File: src/rtl/demux2_pkg.sv
// demux2_pkg: shared constants for the 1-to-2 stream demultiplexer.
package demux2_pkg;
  localparam int DEFAULT_DATA_WIDTH = 32;
  localparam logic SEL_A = 1'b0;
  localparam logic SEL_B = 1'b1;
  localparam int STAT_W = 16;
endpackage

File: src/rtl/sync_fifo.sv
// sync_fifo: single-clock FIFO with separate occupancy count and async reset.
module sync_fifo #(
  parameter int DATA_WIDTH = 32,
  parameter int DEPTH = 2,
  parameter int CW = $clog2(DEPTH + 1)
) (
  input  logic                  clk,
  input  logic                  rst,
  input  logic                  push_i,
  input  logic                  pop_i,
  input  logic [DATA_WIDTH-1:0] data_i,
  output logic [DATA_WIDTH-1:0] data_o,
  output logic                  full_o,
  output logic                  empty_o,
  output logic [CW-1:0]         count_o
);
  localparam int PW = $clog2(DEPTH);
  logic [DATA_WIDTH-1:0] mem_q [DEPTH];
  logic [PW-1:0] wr_ptr_q, rd_ptr_q;
  logic [CW-1:0] count_q, count_d;
  logic push, pop;
  assign full_o  = count_q == CW'(DEPTH);
  assign empty_o = count_q == '0;
  assign count_o = count_q;
  assign data_o  = mem_q[rd_ptr_q];
  assign push    = push_i && !full_o;
  assign pop     = pop_i && !empty_o;
  assign count_d = count_q + CW'(push) - CW'(pop);
  always_ff @(posedge clk or posedge rst)
    if (rst) begin
      wr_ptr_q <= '0;
      rd_ptr_q <= '0;
      count_q  <= '0;
    end else begin
      wr_ptr_q <= wr_ptr_q + PW'(push);
      rd_ptr_q <= rd_ptr_q + PW'(pop);
      count_q  <= count_d;
    end
  // Storage is deliberately left out of reset; the count gates visibility.
  always_ff @(posedge clk)
    if (push) mem_q[wr_ptr_q] <= data_i;
endmodule

File: src/rtl/demux2_stream.sv
// demux2_stream: registered 1-to-2 stream demux into two independent FIFOs.
// Define DEMUX2_STREAM_STATS_EN to add saturating accept/stall counters.
module demux2_stream
  import demux2_pkg::*;
#(
  parameter int DATA_WIDTH = DEFAULT_DATA_WIDTH,
  parameter int DEPTH = 2
) (
  input  logic                         i_Clk,
  input  logic                         i_Rst,
  input  logic [DATA_WIDTH-1:0]        i_DataIn,
  input  logic                         i_Select,
  input  logic                         i_Valid,
  output logic                         o_Ready,
  output logic [DATA_WIDTH-1:0]        o_DataOutA,
  output logic                         o_ValidA,
  input  logic                         i_ReadyA,
  output logic [DATA_WIDTH-1:0]        o_DataOutB,
  output logic                         o_ValidB,
  input  logic                         i_ReadyB,
`ifdef DEMUX2_STREAM_STATS_EN
  output logic [STAT_W-1:0]            o_AcceptCntA,
  output logic [STAT_W-1:0]            o_AcceptCntB,
  output logic [STAT_W-1:0]            o_StallCnt,
`endif
  output logic [$clog2(DEPTH+1)-1:0]   o_CountA,
  output logic [$clog2(DEPTH+1)-1:0]   o_CountB
);
  logic [DATA_WIDTH-1:0] head_a, head_b;
  logic full_a, full_b, empty_a, empty_b, push_a, push_b;
  // Ready looks only at the selected channel's fullness, never at consumer ready.
  assign o_Ready    = i_Select == SEL_B ? !full_b : !full_a;
  assign push_a     = i_Valid && o_Ready && i_Select == SEL_A;
  assign push_b     = i_Valid && o_Ready && i_Select == SEL_B;
  assign o_ValidA   = !empty_a;
  assign o_ValidB   = !empty_b;
  assign o_DataOutA = o_ValidA ? head_a : '0;
  assign o_DataOutB = o_ValidB ? head_b : '0;
  sync_fifo #(.DATA_WIDTH(DATA_WIDTH), .DEPTH(DEPTH)) u_fifo_a (
    .clk(i_Clk), .rst(i_Rst), .push_i(push_a), .pop_i(o_ValidA && i_ReadyA),
    .data_i(i_DataIn), .data_o(head_a), .full_o(full_a), .empty_o(empty_a),
    .count_o(o_CountA)
  );
  sync_fifo #(.DATA_WIDTH(DATA_WIDTH), .DEPTH(DEPTH)) u_fifo_b (
    .clk(i_Clk), .rst(i_Rst), .push_i(push_b), .pop_i(o_ValidB && i_ReadyB),
    .data_i(i_DataIn), .data_o(head_b), .full_o(full_b), .empty_o(empty_b),
    .count_o(o_CountB)
  );
`ifdef DEMUX2_STREAM_STATS_EN
  logic [STAT_W-1:0] acc_a_q, acc_b_q, stall_q;
  assign o_AcceptCntA = acc_a_q;
  assign o_AcceptCntB = acc_b_q;
  assign o_StallCnt   = stall_q;
  always_ff @(posedge i_Clk or posedge i_Rst)
    if (i_Rst) begin
      acc_a_q <= '0;
      acc_b_q <= '0;
      stall_q <= '0;
    end else begin
      if (push_a && acc_a_q != '1) acc_a_q <= acc_a_q + 1'b1;
      if (push_b && acc_b_q != '1) acc_b_q <= acc_b_q + 1'b1;
      if (i_Valid && !o_Ready && stall_q != '1) stall_q <= stall_q + 1'b1;
    end
`endif
  always @(posedge i_Clk)
    if (!i_Rst && i_Valid) assert (!$isunknown(i_Select));
endmodule

File: config.mk
export PLATFORM = asap7
export DESIGN_NAME = demux2_stream
export DESIGN_NICKNAME = d
export VERILOG_FILES = /design/src/rtl/demux2_pkg.sv /design/src/rtl/sync_fifo.sv /design/src/rtl/demux2_stream.sv
export SDC_FILE = /design/constraint.sdc
export NUM_CORES = 1
export LEC_CHECK = 0
export BUFFER_PORTS_ARGS = -buffer_cell BUFx3_ASAP7_75t_R
export CAP_MARGIN = 0
export CORE_UTILIZATION = 57
export CORNER = TC
export DETAILED_ROUTE_END_ITERATION = 10
export HOLD_SLACK_MARGIN = 10.0
export PLACE_DENSITY_LB_ADDON = 0.2
export SYNTH_ARGS = -nofsm -noshare
export SYNTH_HDL_FRONTEND = slang
export SYNTH_SLANG_ARGS = --single-unit
File: constraint.sdc
# times in ps, capacitances in fF
create_clock -name i_Clk -period 240 [get_ports i_Clk]
set_input_delay 0 -clock i_Clk [delete_from_list [all_inputs] [get_ports i_Clk]]
set_output_delay 0 -clock i_Clk [all_outputs]
set_load 2 [all_outputs]
* Word-level counts from Yosys, hierarchy flattened
Memories as Yosys holds them, arrays and structs flattened.
Cells that the tools add are included.
** Storage, ports and cells
- Word-level logic and storage cells :: 41
- Register bits after elaboration :: 8
- Bits of input ports :: 38
- Memories kept :: 2
- Output and inout port bits :: 71
- Memory bits (writable) :: 128
** Memory list
- u_fifo_a.mem_q :: depth 2, width 32, read ports 1, clocked after Yosys merged registers in 0, write ports 1, line sync_fifo.sv:18 : logic [DATA_WIDTH-1:0] mem_q [DEPTH];
- u_fifo_b.mem_q :: depth 2, width 32, read ports 1, clocked after Yosys merged registers in 0, write ports 1, line sync_fifo.sv:18
** Cells by class
- Equal/unequal tests :: 2
- Reduce and logical (&&, ||, !) cells :: 15
- Multiplexer cells :: 7
- Add/sub/neg operators :: 8
- Bitwise operators :: 1
** Operators with widths (count)
- two-way mux 32 bit :: 2
- logical AND 1 bit :: 9
- two-way mux 1 bit :: 5
- adder 1 bit :: 4
- adder 2 x 1 -> 2 bit :: 2
- == test 2 bit (second input constant) :: 2
- zero test 1 bit :: 4
- zero test 2 bit :: 2
- subtractor 2 x 1 -> 2 bit :: 2
- NOT 1 bit :: 1

* Depth between registers and ports, before layout
Gate-level depths: netlist (run 1).
- Word-level depth :: 8
- Depth in mapped cells :: 7

* By module
A second synthesis (run 1) with hierarchy kept.
** Unflattened totals
- Cells, all modules :: 759
- Area, all modules :: 100.033 um^2
** By module, submodules not included
- sync_fifo :: times used 2, area each 45.271 um^2, sequential area each 20.179 um^2, cells each 339
- demux2_stream :: times used 1, area each 9.492 um^2, sequential area each 0.000 um^2, cells each 81

* Worst setup path after synthesis (run 1)
OpenSTA, ideal clock, no wires.
- Path kind :: reg2reg
- Start point :: register u_fifo_a.count_q[0] (netlist: u_fifo_a.count_o[0])
- End point :: memory u_fifo_a.mem_q[0][26]
- Setup slack :: -2.6 ps
- Period minus slack after synthesis :: 242.6 ps
- Arrival :: 222.5 ps
- Path buffers :: 2
- Data required time :: 220.0 ps
- Cell stages (with the launch flop) :: 7
- Cell sequence :: DFFASRHQNx1 > INVx2 > OA211x2 > BUFx6f > BUFx6f > AND3x1 > AO21x1
** Between the ends
- Cells in the longest elaborated chain, start to end :: 8
** Ends and longest elaborated chain
- start, declared :: line sync_fifo.sv:20 : logic [CW-1:0] count_q, count_d;
- start signal, assigned :: line sync_fifo.sv:37 : count_q <= count_d;
- == test 2 bit (*) :: line sync_fifo.sv:22 : assign full_o = count_q == CW'(DEPTH);
- zero test 1 bit (*) :: line sync_fifo.sv:26, demux2_stream.sv:32
- two-way mux 1 bit :: line demux2_stream.sv:32 : assign o_Ready = i_Select == SEL_B ? !full_b : !full_a;
- logical AND 1 bit (2 in series) :: line demux2_stream.sv:33 : assign push_a = i_Valid && o_Ready && i_Select == SEL_A;
- logical AND 1 bit (*) :: line sync_fifo.sv:26 : assign push = push_i && !full_o;
- two-way mux 1 bit (*) :: line sync_fifo.sv:41 : if (push) mem_q[wr_ptr_q] <= data_i;
- two-way mux 1 bit (implied by the code) (*) :: line sync_fifo.sv:41
- end, declared :: line sync_fifo.sv:18
Every way passes the cells marked *; elsewhere a longest branch is shown, timed or not.

* Worst setup path in the final report (run 1)
- Start point :: register u_fifo_a.count_q[0] (netlist: u_fifo_a.count_o[0])
- End point :: output port o_DataOutA[30]
** Between the ends
- Cells in the longest elaborated chain, start to end :: 2
** Ends and longest elaborated chain
- zero test 2 bit :: line sync_fifo.sv:23 : assign empty_o = count_q == '0;
- two-way mux 32 bit :: line demux2_stream.sv:37 : assign o_DataOutA = o_ValidA ? head_a : '0;
- end, declared :: line demux2_stream.sv:15 : output logic [DATA_WIDTH-1:0] o_DataOutA,
Every way passes these cells.

==> results of run 1 <==
[cells by family (layout without fill, tap and decap cells)]
logic type,Yosys count,count (layout),synth area share
XOR/XNOR,4,4,0.00704
flip-flops,136,136,0.443
buffers and inverters,163,492,0.111
AND/OR/NAND/NOR,213,213,0.205
other,1,8,0.000480
AO/OA/AOI/OAI,205,205,0.233
[routing by layer]
layer,part of all wire,wire length [um],vias to the layer above
M6,0,0,0
M5,0.037,101,0
M4,0.13,345,107
M1,-,-,3004
M3,0.53,1470,705
M7,0,0,-
M2,0.30,837,4425
[sequential cells by signal, indices dropped and copies added (netlist names)]
| register | count |
|---|---|
| u_fifo_b.count_o | 2 |
| u_fifo_a.rd_ptr_q | 1 |
| u_fifo_b.wr_ptr_q | 1 |
| u_fifo_a.mem_q | 64 |
| u_fifo_a.count_o | 2 |
| u_fifo_b.mem_q | 64 |
| u_fifo_b.rd_ptr_q | 1 |
| u_fifo_a.wr_ptr_q | 1 |
[how the worst max path moves through the flow]
stage	depth (start not counted)	startpoint	end
final	5	u_fifo_a.count_o[0]$_DFF_PP0_	o_DataOutA[30]
after global routing	5	u_fifo_a.count_o[0]$_DFF_PP0_	o_DataOutA[30]
after CTS	5	u_fifo_a.count_o[0]$_DFF_PP0_	o_DataOutA[23]
after detailed placement	5	u_fifo_a.count_o[0]$_DFF_PP0_	u_fifo_a.mem_q[1][11]$_DFFE_PP_
after global placement	5	u_fifo_a.count_o[0]$_DFF_PP0_	u_fifo_a.mem_q[1][13]$_DFFE_PP_
after floorplan	6	u_fifo_a.count_o[0]$_DFF_PP0_	u_fifo_a.mem_q[0][26]$_DFFE_PP_
[worst max-delay path, delay by kind of cell (launching register included)]
kind	cells	cell delay (ps)
buffers and inverters	3	73
flip-flops	1	62
AO/OA/AOI/OAI	1	42
AND/OR/NAND/NOR	1	13
[final cells by class]
| type | instances | area, um^2 |
|---|---|---|
| flip-flops and latches | 136 | 40.4 |
| multi-input cells | 422 | 44.2 |
| inverters | 106 | 4.75 |
| clock inverters | 3 | 0.219 |
| repair buffers | 355 | 37.6 |
| well taps | 92 | 2.68 |
| fillers | 472 | 20.6 |
| tie cells | 8 | 0.350 |
| clock buffers | 28 | 5.53 |
[stage by stage]
stage / instances / setup slack (ps) / hold slack (ps) / util / cell area (um^2)
after CTS: 1116 / -36.4 / 10.1 / 0.798 / 125
after global routing: 1150 / -43.9 / 10.4 / 0.868 / 136
after detailed placement: 898 / 10.9 / 18.6 / 0.646 / 101
after global placement: 898 / 17.9 / 16.5 / 0.646 / 101
after floorplan: 729 / -2.56 / -4.42 / - / 91.4
final: 1150 / -35.9 / 13.9 / 0.868 / 136
[repair_timing]
item,4_1_cts,5_1_grt
hold buffers,172,6
gates resized for setup,84,143
hold endpoints to repair,143,6
endpoints found under the setup margin,67,132
pin swaps,24,34
setup buffers,8,14
cloned,7,14
[cell usage after synthesis, drive strengths merged]
| master | count | area (um^2) |
|---|---|---|
| INV | 106 | 4.72 |
| NAND2 | 105 | 9.19 |
| AND3 | 68 | 5.95 |
| OA21 | 34 | 3.47 |
| OR4 | 1 | 0.102 |
| BUF | 57 | 5.38 |
| AO32 | 2 | 0.233 |
| AND2 | 3 | 0.321 |
| AO211 | 1 | 0.233 |
| DFFHQN | 128 | 37.3 |
| OA211 | 66 | 7.70 |
| AO221 | 2 | 0.292 |
| OR3 | 2 | 0.175 |
| AO21 | 100 | 9.29 |
| XNOR2 | 3 | 0.481 |
| NOR2 | 34 | 2.97 |
| XOR2 | 1 | 0.160 |
| DFFASRHQN | 8 | 3.03 |
| TIEHI | 1 | 0.0437 |
[where the power goes]
group,internal [mW],switching [mW]
registers,1.29,0.279
clock network,0.476,0.270
logic,1.29,0.976
==> flow_metrics.env, run 1 <==
export IMPL_outcome="finished, violations left"
export IMPL_violations="setup timing"
export IMPL_clkLatencyLatePin_ps=83
export IMPL_leakagePower_nw=135
export IMPL_synth_seq_area_share=0.443
export IMPL_hold_end="u_fifo_b.mem_q[0][16]$_DFFE_PP_"
export IMPL_die_h_um=14.6
export IMPL_hold_viol_final=0
export IMPL_max_cap_violations=0
export IMPL_final_common_cell="BUFx2"
export IMPL_initial_core_util=0.583
export IMPL_synth_ff_latch_count=136
export IMPL_dieArea_um2=214
export IMPL_dp_hpwl_mm=1.27
export IMPL_worstPathArrival_ps=276
export IMPL_worstReg2RegStart="u_fifo_b.count_o[1]$_DFF_PP0_"
export IMPL_yosysWarnings=1
export IMPL_min_period_ps=276
export IMPL_cts_root_buf="BUFx4"
export IMPL_crit_path_end_kind="primary output"
export IMPL_clock_sinks=136
export IMPL_htreeDepth=4
export IMPL_hp_start="i_DataIn[16]"
export IMPL_port_buffers=108
export IMPL_crit_type="reg2out"
export IMPL_reg2reg_to="u_fifo_b.mem_q[1][16]$_DFFE_PP_"
export IMPL_yosysUniqueCellTypes=26
export IMPL_top_usage_layer="M3"
export IMPL_reg2reg_depth=8
export IMPL_syn_to_final_growth_pct=49.0
export IMPL_crit_chain="BUFx3 -> NAND2x2 -> BUFx6f -> OA211x2 -> BUFx6f"
export IMPL_vias=8241
export IMPL_slowest_delay_ps=62
export IMPL_clockBufferDepth=2
export IMPL_place_congestion=0.547
export IMPL_worst_path_max_fanout=17
export IMPL_layout_common_cells="BUFx2 (181), DFFHQNx1 (128), INVx1 (102)"
export IMPL_tritoncts="done"
export IMPL_drv_slew=0
export IMPL_tightest_slew_ps=72.4
export IMPL_m2_usage=0.273
export IMPL_wl_per_cell_um=2.40
export IMPL_grt_max_degree=51
export IMPL_die_w_um=14.6
export IMPL_setup_tns_ps=-3335
export IMPL_grt_pass1_wl_mm=3.54
export IMPL_num_antenna_cells=0
export IMPL_regToRegSetupSlack_ps=-25
export IMPL_rows=46
export IMPL_setup_viol=159
export IMPL_fmax_mhz=3620
export IMPL_syn_area_um2=91.1
export IMPL_pwr_density_cell_mw_per_mm2=33700
export IMPL_final_nets=1084
export IMPL_fp_coreArea_um2=156
export IMPL_crit_path_top_delay_cell="DFFASRHQNx1"
export IMPL_drt_first_iter_violations=198
export IMPL_start_kind="flop"
export IMPL_fin_crit_sh=1.15
export IMPL_numCtsBuffers=17
export IMPL_hold_path_class="in2reg"
export IMPL_grt_util_m3=0.282
export IMPL_synthCells=722
export IMPL_ant_nets=0
export IMPL_power_mw=4.58
export IMPL_ioPinCount=109
export IMPL_syn_avg_cell_area_um2=0.126
export IMPL_setup_slack_ps=-35.9
export IMPL_vdd_drop_max_mv=9.74
export IMPL_viasPerCell=7.17
export IMPL_fin_skew_ps=4.58
export IMPL_firstDrtPassIters=4
export IMPL_crit_required_ps=240
export IMPL_grt_pass1_vias=7304
export IMPL_drc_errors=0
export IMPL_hold_depth=6
export IMPL_rsz0062_at_grt="true"
export IMPL_routed_wl_mm=2.76
export IMPL_grtUsagem4=0.0341
export IMPL_crit_top_cell="BUFx6f"
export IMPL_cts_clk_slew_worst_paths_ps=14
export IMPL_grt_usage=0.129
export IMPL_grt_ovfl_total=0
export IMPL_post_route_cells_drive_above_1_share=0.564
export IMPL_timing_slew_headroom=0.774
(Power assumes the default switching activity.)
==> run 2: changes to the inputs <==
--- a/config.mk
+++ b/config.mk
@@ -12,6 +12,7 @@
 export DETAILED_ROUTE_END_ITERATION = 10
 export HOLD_SLACK_MARGIN = 10.0
 export PLACE_DENSITY_LB_ADDON = 0.2
+export SKIP_LAST_GASP = 1
 export SYNTH_ARGS = -nofsm -noshare
 export SYNTH_HDL_FRONTEND = slang
 export SYNTH_SLANG_ARGS = --single-unit
==> run 2 against run 1 <==
Compared with the run above:
- the run still ends with setup timing unresolved
- maximum frequency decreased by 0.20%
- clock skew shrank 0.16 ps
- combinational power down 7%
- first-iteration DRC count down 19%
- core utilization down 2.6 points
- worst hold slack got worse by 1.5 ps
- die area unchanged
- sequential power about the same
- wire length decreased by 5.3%
- setup slack got worse by 0.55 ps
- cell count down 0.52%
- flip-flop and latch count did not move
==> flow_metrics.env, run 2 (synthesis results as in run 1) <==
export IMPL_pre_cts_ws_ps=10.9
export IMPL_ioPinCount=109
export IMPL_setup_slack_ps=-36.4
export IMPL_regToRegSetupSlack_ps=-33
export IMPL_grt_usage=0.127
export IMPL_clkLatencyLatePin_ps=83
export IMPL_grt_max_degree=51
export IMPL_final_cell_count_no_fill=1144
export IMPL_drc_errors=0
export IMPL_rows=46
export IMPL_cp_endpoint="o_DataOutB[30]"
export IMPL_crit_chain="NAND2x2 -> BUFx6f -> OA211x2 -> BUFx3"
export IMPL_regArea_um2=40.4
export IMPL_die_w_um=14.6
export IMPL_worst_path_max_fanout=9
export IMPL_grt_pass1_vias=7198
export IMPL_htreeDepth=4
export IMPL_crit_path_end_kind="primary output"
export IMPL_layout_common_cells="BUFx2 (178), DFFHQNx1 (128), INVx1 (102), BUFx3 (102), NAND2x1 (77)"
export IMPL_reg2reg_depth=7
export IMPL_outcome="finished, violations left"
export IMPL_worstPathArrival_ps=276
export IMPL_dp_hpwl_mm=1.27
export IMPL_rsz0062_at_grt="true"
export IMPL_place_congestion=0.547
export IMPL_grt_ovfl_total=0
export IMPL_multiInputGateArea_um2=43.6
export IMPL_tightest_slew_ps=73.3
export IMPL_final_fill_count=534
export IMPL_dp_cells=898
export IMPL_fin_crit_sh=1.15
export IMPL_initial_core_util=0.583
export IMPL_routed_wl_mm=2.61
export IMPL_post_route_cells_drive_above_1_share=0.552
export IMPL_worstReg2RegStart="u_fifo_b.count_o[1]$_DFF_PP0_"
export IMPL_grt_pass1_wl_mm=3.48
export IMPL_final_nets=1078
export IMPL_drv_slew=0
export IMPL_pwr_density_cell_mw_per_mm2=33500
export IMPL_crit_family="flip-flops"
export IMPL_crit_path_top_delay_cell="DFFASRHQNx1"
export IMPL_clock_sinks=136
export IMPL_numCtsBuffers=17
export IMPL_vias=8060
export IMPL_cts_clk_slew_worst_paths_ps=15
export IMPL_reg2reg_to="u_fifo_b.mem_q[0][21]$_DFFE_PP_"
export IMPL_timing_slew_headroom=0.771
export IMPL_cp_depth=4
export IMPL_start_kind="flop"
export IMPL_top_regs="u_fifo_a.mem_q x64, u_fifo_b.mem_q x64"
export IMPL_fp_coreArea_um2=156
export IMPL_fin_skew_ps=4.41
export IMPL_slowest_delay_ps=73
export IMPL_crit_type="reg2out"
export IMPL_wl_per_cell_um=2.28
export IMPL_hold_viol_final=0
export IMPL_vdd_drop_max_mv=9.58
export IMPL_leakagePower_nw=127
export IMPL_fmax_mhz=3620
export IMPL_min_period_ps=276
export IMPL_setup_viol=180
export IMPL_clockBufferDepth=2
export IMPL_crit_required_ps=240
export IMPL_cts_root_buf="BUFx4"
export IMPL_firstDrtPassIters=4
export IMPL_dieArea_um2=214
export IMPL_hp_start="i_DataIn[14]"
export IMPL_max_cap_violations=0
export IMPL_ant_nets=0
export IMPL_viasPerCell=7.05
export IMPL_worst_path_buf_inv=2
export IMPL_violations="setup timing"
export IMPL_num_antenna_cells=0
export IMPL_port_buffers=108
export IMPL_tritoncts="done"
export IMPL_startpoint="u_fifo_b.count_o[1]$_DFF_PP0_"
export IMPL_syn_to_final_growth_pct=44.4
export IMPL_die_h_um=14.6
export IMPL_hold_path_class="in2reg"
export IMPL_drt_first_iter_violations=160
export IMPL_final_common_cell="BUFx2"
==> run 2: changes by cell type in the layout (fill, tap and decap cells not counted) <==
cell	previous run	this run
BUFx4f	4	6
BUFx6f	91	51
BUFx4	2	3
NAND2x2	41	28
BUFx10	18	17
BUFx2	181	178
NAND2x1	64	77
BUFx3	63	102
NOR2x1	13	10
BUFx12f	20	16
INVx5	0	1
NOR2x2	21	24
INVx4	2	1
==> run 2: report_power, final <==
| group | switching [mW] | total (mW) | internal (mW) |
|---|---|---|---|
| clock network | 0.266 | 0.742 | 0.476 |
| registers | 0.269 | 1.56 | 1.29 |
| logic | 0.929 | 2.10 | 1.17 |
==> run 2: per-stage QoR <==
step | setup TNS [ps] | hold slack [ps] | area, um^2 | util | power, mW
after floorplan | -71.8 | -4.42 | 91.4 | - | 2.78
after global placement | 0 | 16.5 | 101 | 0.646 | 3.15
after detailed placement | 0 | 18.6 | 101 | 0.646 | 3.18
after CTS | -2778 | 10.1 | 122 | 0.784 | 4.09
after global routing | -4754 | 9.66 | 132 | 0.842 | 4.51
final | -3523 | 12.4 | 132 | 0.842 | 4.40
==> run 2: layout make-up <==
class,instances,share of cell area
clock buffer,28,0.0420
multi-input combinational,422,0.331
tie,8,0.00266
inverter,106,0.0362
tap,92,0.0204
timing repair buffer,349,0.259
clock inverter,3,0.00166
sequential,136,0.307
==> run 2: worst reg2reg max path: cells and delay by family (launching register included) <==
kind | cells | stage delay, ps
DFF | 1 | 73
AOI/OAI and AO/OA | 2 | 65
and+or+nand+nor | 1 | 21
buffers and inverters | 4 | 100
==> run 2: how the worst min path moves through the flow <==
stage                                            endpoint  slack (ps)  cells past startpoint
after floorplan             u_fifo_a.count_o[0]$_DFF_PP0_          -4                      1
after global placement      u_fifo_a.count_o[0]$_DFF_PP0_          17                      2
after CTS                 u_fifo_b.mem_q[1][25]$_DFFE_PP_          10                      6
after global routing      u_fifo_b.mem_q[0][31]$_DFFE_PP_          10                      6
final                     u_fifo_b.mem_q[0][14]$_DFFE_PP_          12                      6
after detailed placement    u_fifo_a.count_o[0]$_DFF_PP0_          19                      2
==> run 2: repair_timing <==
| item | 4_1_cts | 5_1_grt |
|---|---|---|
| gates resized for setup | 44 | 123 |
| endpoints found under the setup margin | 67 | 132 |
| endpoints found under the hold margin | 143 | 2 |
| cloned | 7 | 14 |
| pin swaps | 19 | 20 |
| hold buffers | 172 | 2 |
| setup buffers | 8 | 12 |
==> run 2: per-layer routing <==
metal / vias to the layer above / global-route usage / wire, um
M3: 669 / 0.276 / 1390
M5: 0 / 0.0413 / 101
M7: - / 0 / 0
M2: 4293 / 0.263 / 773
M6: 0 / 0 / 0
M4: 106 / 0.0378 / 346
M1: 2992 / - / -
==> run 3: changes to the inputs <==
--- a/config.mk
+++ b/config.mk
@@ -5,11 +5,11 @@
 export SDC_FILE = /design/constraint.sdc
 export NUM_CORES = 1
 export LEC_CHECK = 0
-export BUFFER_PORTS_ARGS = -buffer_cell BUFx3_ASAP7_75t_R
 export CAP_MARGIN = 0
-export CORE_UTILIZATION = 57
+export CORE_UTILIZATION = 62
 export CORNER = TC
 export DETAILED_ROUTE_END_ITERATION = 10
+export DONT_BUFFER_PORTS = 1
 export HOLD_SLACK_MARGIN = 10.0
 export PLACE_DENSITY_LB_ADDON = 0.2
 export SKIP_LAST_GASP = 1
==> run 3 against run 2 <==
Compared with the run above:
- the flow still finishes with violations (setup timing)
- cell count shrank 9.0%
- clock power down 16%
- largest cell class unchanged
- first-iteration DRC count is 12% higher
- core utilization is 3.3 points lower
- count of clock-buffer cells in the layout is the same
- setup slack improved by 11 ps
- flip-flop and latch count is the same
- critical endpoint is now u_fifo_b.mem_q[0][1]$_DFFE_PP_
- critical path depth is 1 higher
==> flow_metrics.env, run 3 (synthesis results as in run 1) <==
export IMPL_tritoncts="done"
export IMPL_wl_m3_mm=1.18
export IMPL_hold_viol_final=0
export IMPL_worstReg2RegStart="u_fifo_b.count_o[1]$_DFF_PP0_"
export IMPL_hold_path_class="in2reg"
export IMPL_grt_max_degree=49
export IMPL_syn_to_final_growth_pct=27.0
export IMPL_post_route_cells_drive_above_1_share=0.462
export IMPL_min_period_ps=265
export IMPL_layout_common_cells="BUFx2 (205), DFFHQNx1 (128), INVx1 (102)"
export IMPL_dieArea_um2=199
export IMPL_startpoint="u_fifo_b.count_o[1]$_DFF_PP0_"
export IMPL_cts_root_buf="BUFx4"
export IMPL_leakagePower_nw=101
export IMPL_p_sw_mw=1.27
export IMPL_seqPwrFrac=0.405
export IMPL_intPower_mw=2.46
export IMPL_crit_required_ps=309
export IMPL_violations="setup timing"
export IMPL_vias=7447
export IMPL_timing_slew_headroom=0.789
export IMPL_max_cap_violations=0
export IMPL_routed_wl_mm=2.30
export IMPL_p_clk_frac=0.167
export IMPL_setup_slack_ps=-25.3
export IMPL_drc_errors=0
export IMPL_firstDrtPassIters=5
export IMPL_initial_core_util=0.637
export IMPL_vdd_drop_max_mv=10.1
export IMPL_pwr_density_cell_mw_per_mm2=32300
export IMPL_cts_clk_slew_worst_paths_ps=15
export IMPL_grt_ovfl_total=0
export IMPL_wl_m2_um=704
export IMPL_wl_m4_um=307
export IMPL_fin_crit_sh=1.11
export IMPL_tightest_slew_ps=67.6
export IMPL_dp_hpwl_mm=1.17
export IMPL_clockBufferDepth=2
export IMPL_hold_slack_ps=14.5
export IMPL_viasPerCell=7.15
export IMPL_numCtsBuffers=17
export IMPL_regToRegSetupSlack_ps=-25
export IMPL_htreeDepth=4
export IMPL_crit_type="reg2reg"
export IMPL_pre_cts_ws_ps=7.04
export IMPL_die_h_um=14.1
export IMPL_top_regs="u_fifo_a.mem_q x64, u_fifo_b.mem_q x64"
export IMPL_comb_power_share=0.428
export IMPL_drt_first_iter_violations=179
export IMPL_outcome="finished, violations left"
export IMPL_grt_pass1_wl_mm=3.13
export IMPL_final_nets=981
export IMPL_final_core_util=0.808
export IMPL_drv_slew=0
export IMPL_start_kind="flop"
export IMPL_clkLatencyLatePin_ps=83
export IMPL_reg2reg_depth=5
export IMPL_ioPinCount=109
export IMPL_fp_coreArea_um2=143
export IMPL_die_w_um=14.1
export IMPL_worstPathArrival_ps=334
export IMPL_wl_per_cell_um=2.21
export IMPL_fmax_mhz=3770
export IMPL_num_antenna_cells=0
export IMPL_grt_usage=0.124
export IMPL_power_mw=3.74
export IMPL_grt_pass1_vias=6536
export IMPL_rows=44
export IMPL_cp_endpoint="u_fifo_b.mem_q[0][1]$_DFFE_PP_"
export IMPL_rsz0062_at_grt="true"
export IMPL_final_common_cell="BUFx2"
export IMPL_fin_skew_ps=4.95
export IMPL_crit_path_end_kind="flop"
export IMPL_setup_viol=128
export IMPL_p_sw_frac=0.341
export IMPL_ant_nets=0
export IMPL_reg2reg_to="u_fifo_b.mem_q[0][1]$_DFFE_PP_"
export IMPL_port_buffers=0
export IMPL_place_congestion=0.553
export IMPL_setup_tns_ps=-1954
export IMPL_worst_path_max_fanout=8
export IMPL_clock_sinks=136
## run 3: cell count changes in the layout (fill, tap and decap cells not counted), moves of 10 or more
cell     before  now
BUFx12f      16    6
BUFx2       178  205
NOR2x1       10   33
BUFx6f       51   14
NOR2x2       24    1
NAND2x1      77   96
NAND2x2      28    9
BUFx3       102   18
## run 3: per-layer routing
| metal | track usage | part of all wire | vias to the layer above |
|---|---|---|---|
| M1 | - | - | 2796 |
| M2 | 0.248 | 0.31 | 3894 |
| M3 | 0.264 | 0.51 | 635 |
| M4 | 0.0526 | 0.13 | 118 |
| M5 | 0.0391 | 0.046 | 2 |
| M6 | 0 | 0 | 2 |
| M7 | 0 | 0 | - |
## run 3: power by group through the flow
stage | clock, mW | sequential, mW | combinational (mW)
2_1_floorplan | 0 | 1.50 | 1.28
3_3_place_gp | 0 | 1.52 | 1.35
3_5_place_dp | 0 | 1.52 | 1.37
4_1_cts | 0.622 | 1.50 | 1.47
5_1_grt | 0.643 | 1.53 | 1.66
6_report | 0.623 | 1.52 | 1.60
## run 3: per-stage QoR
stage          std cells  instance area [um^2]
3_3_place_gp         786                  91.4
5_1_grt             1041                   116
2_1_floorplan        729                  91.4
4_1_cts              987                   109
3_5_place_dp         786                  91.4
6_report            1041                   116
## run 3: how the worst min path moves through the flow
stage / slack (ps) / depth (start not counted) / startpoint / to
floorplan: -4 / 1 / i_Rst / u_fifo_a.count_o[0]$_DFF_PP0_
global placement: 0.4 / 1 / i_Rst / u_fifo_a.count_o[1]$_DFF_PP0_
detailed placement: 0.9 / 1 / i_Rst / u_fifo_a.count_o[1]$_DFF_PP0_
CTS: -46 / 3 / i_ReadyB / u_fifo_b.count_o[0]$_DFF_PP0_
global route: 12 / 6 / i_DataIn[15] / u_fifo_b.mem_q[0][15]$_DFFE_PP_
finish: 15 / 6 / i_DataIn[13] / u_fifo_b.mem_q[0][13]$_DFFE_PP_
## run 3: what timing repair did
item	in CTS	in global routing
gates resized for setup	21	40
endpoints found under the hold margin	144	34
pin swaps	1	3
hold buffers	165	37
cloned	2	11
setup buffers	5	6
setup endpoints to repair	67	123
## run 3: area by class of cell
cell class / count / area [um^2]
clock buffer: 28 / 4.61
clock inverter: 1 / 0.0729
fill: 574 / 27.4
inverter: 106 / 4.75
multi-input combinational: 422 / 41.1
sequential: 136 / 40.4
tap: 88 / 2.57
tie: 8 / 0.350
timing repair buffer: 252 / 21.8
## run 3: worst max-delay path: stages, from the launching register on
cell,delay (ps)
DFFASRHQNx1,72
BUFx3,33
OA211x2,54
BUFx4,51
NOR2x1,15
AO21x1,18
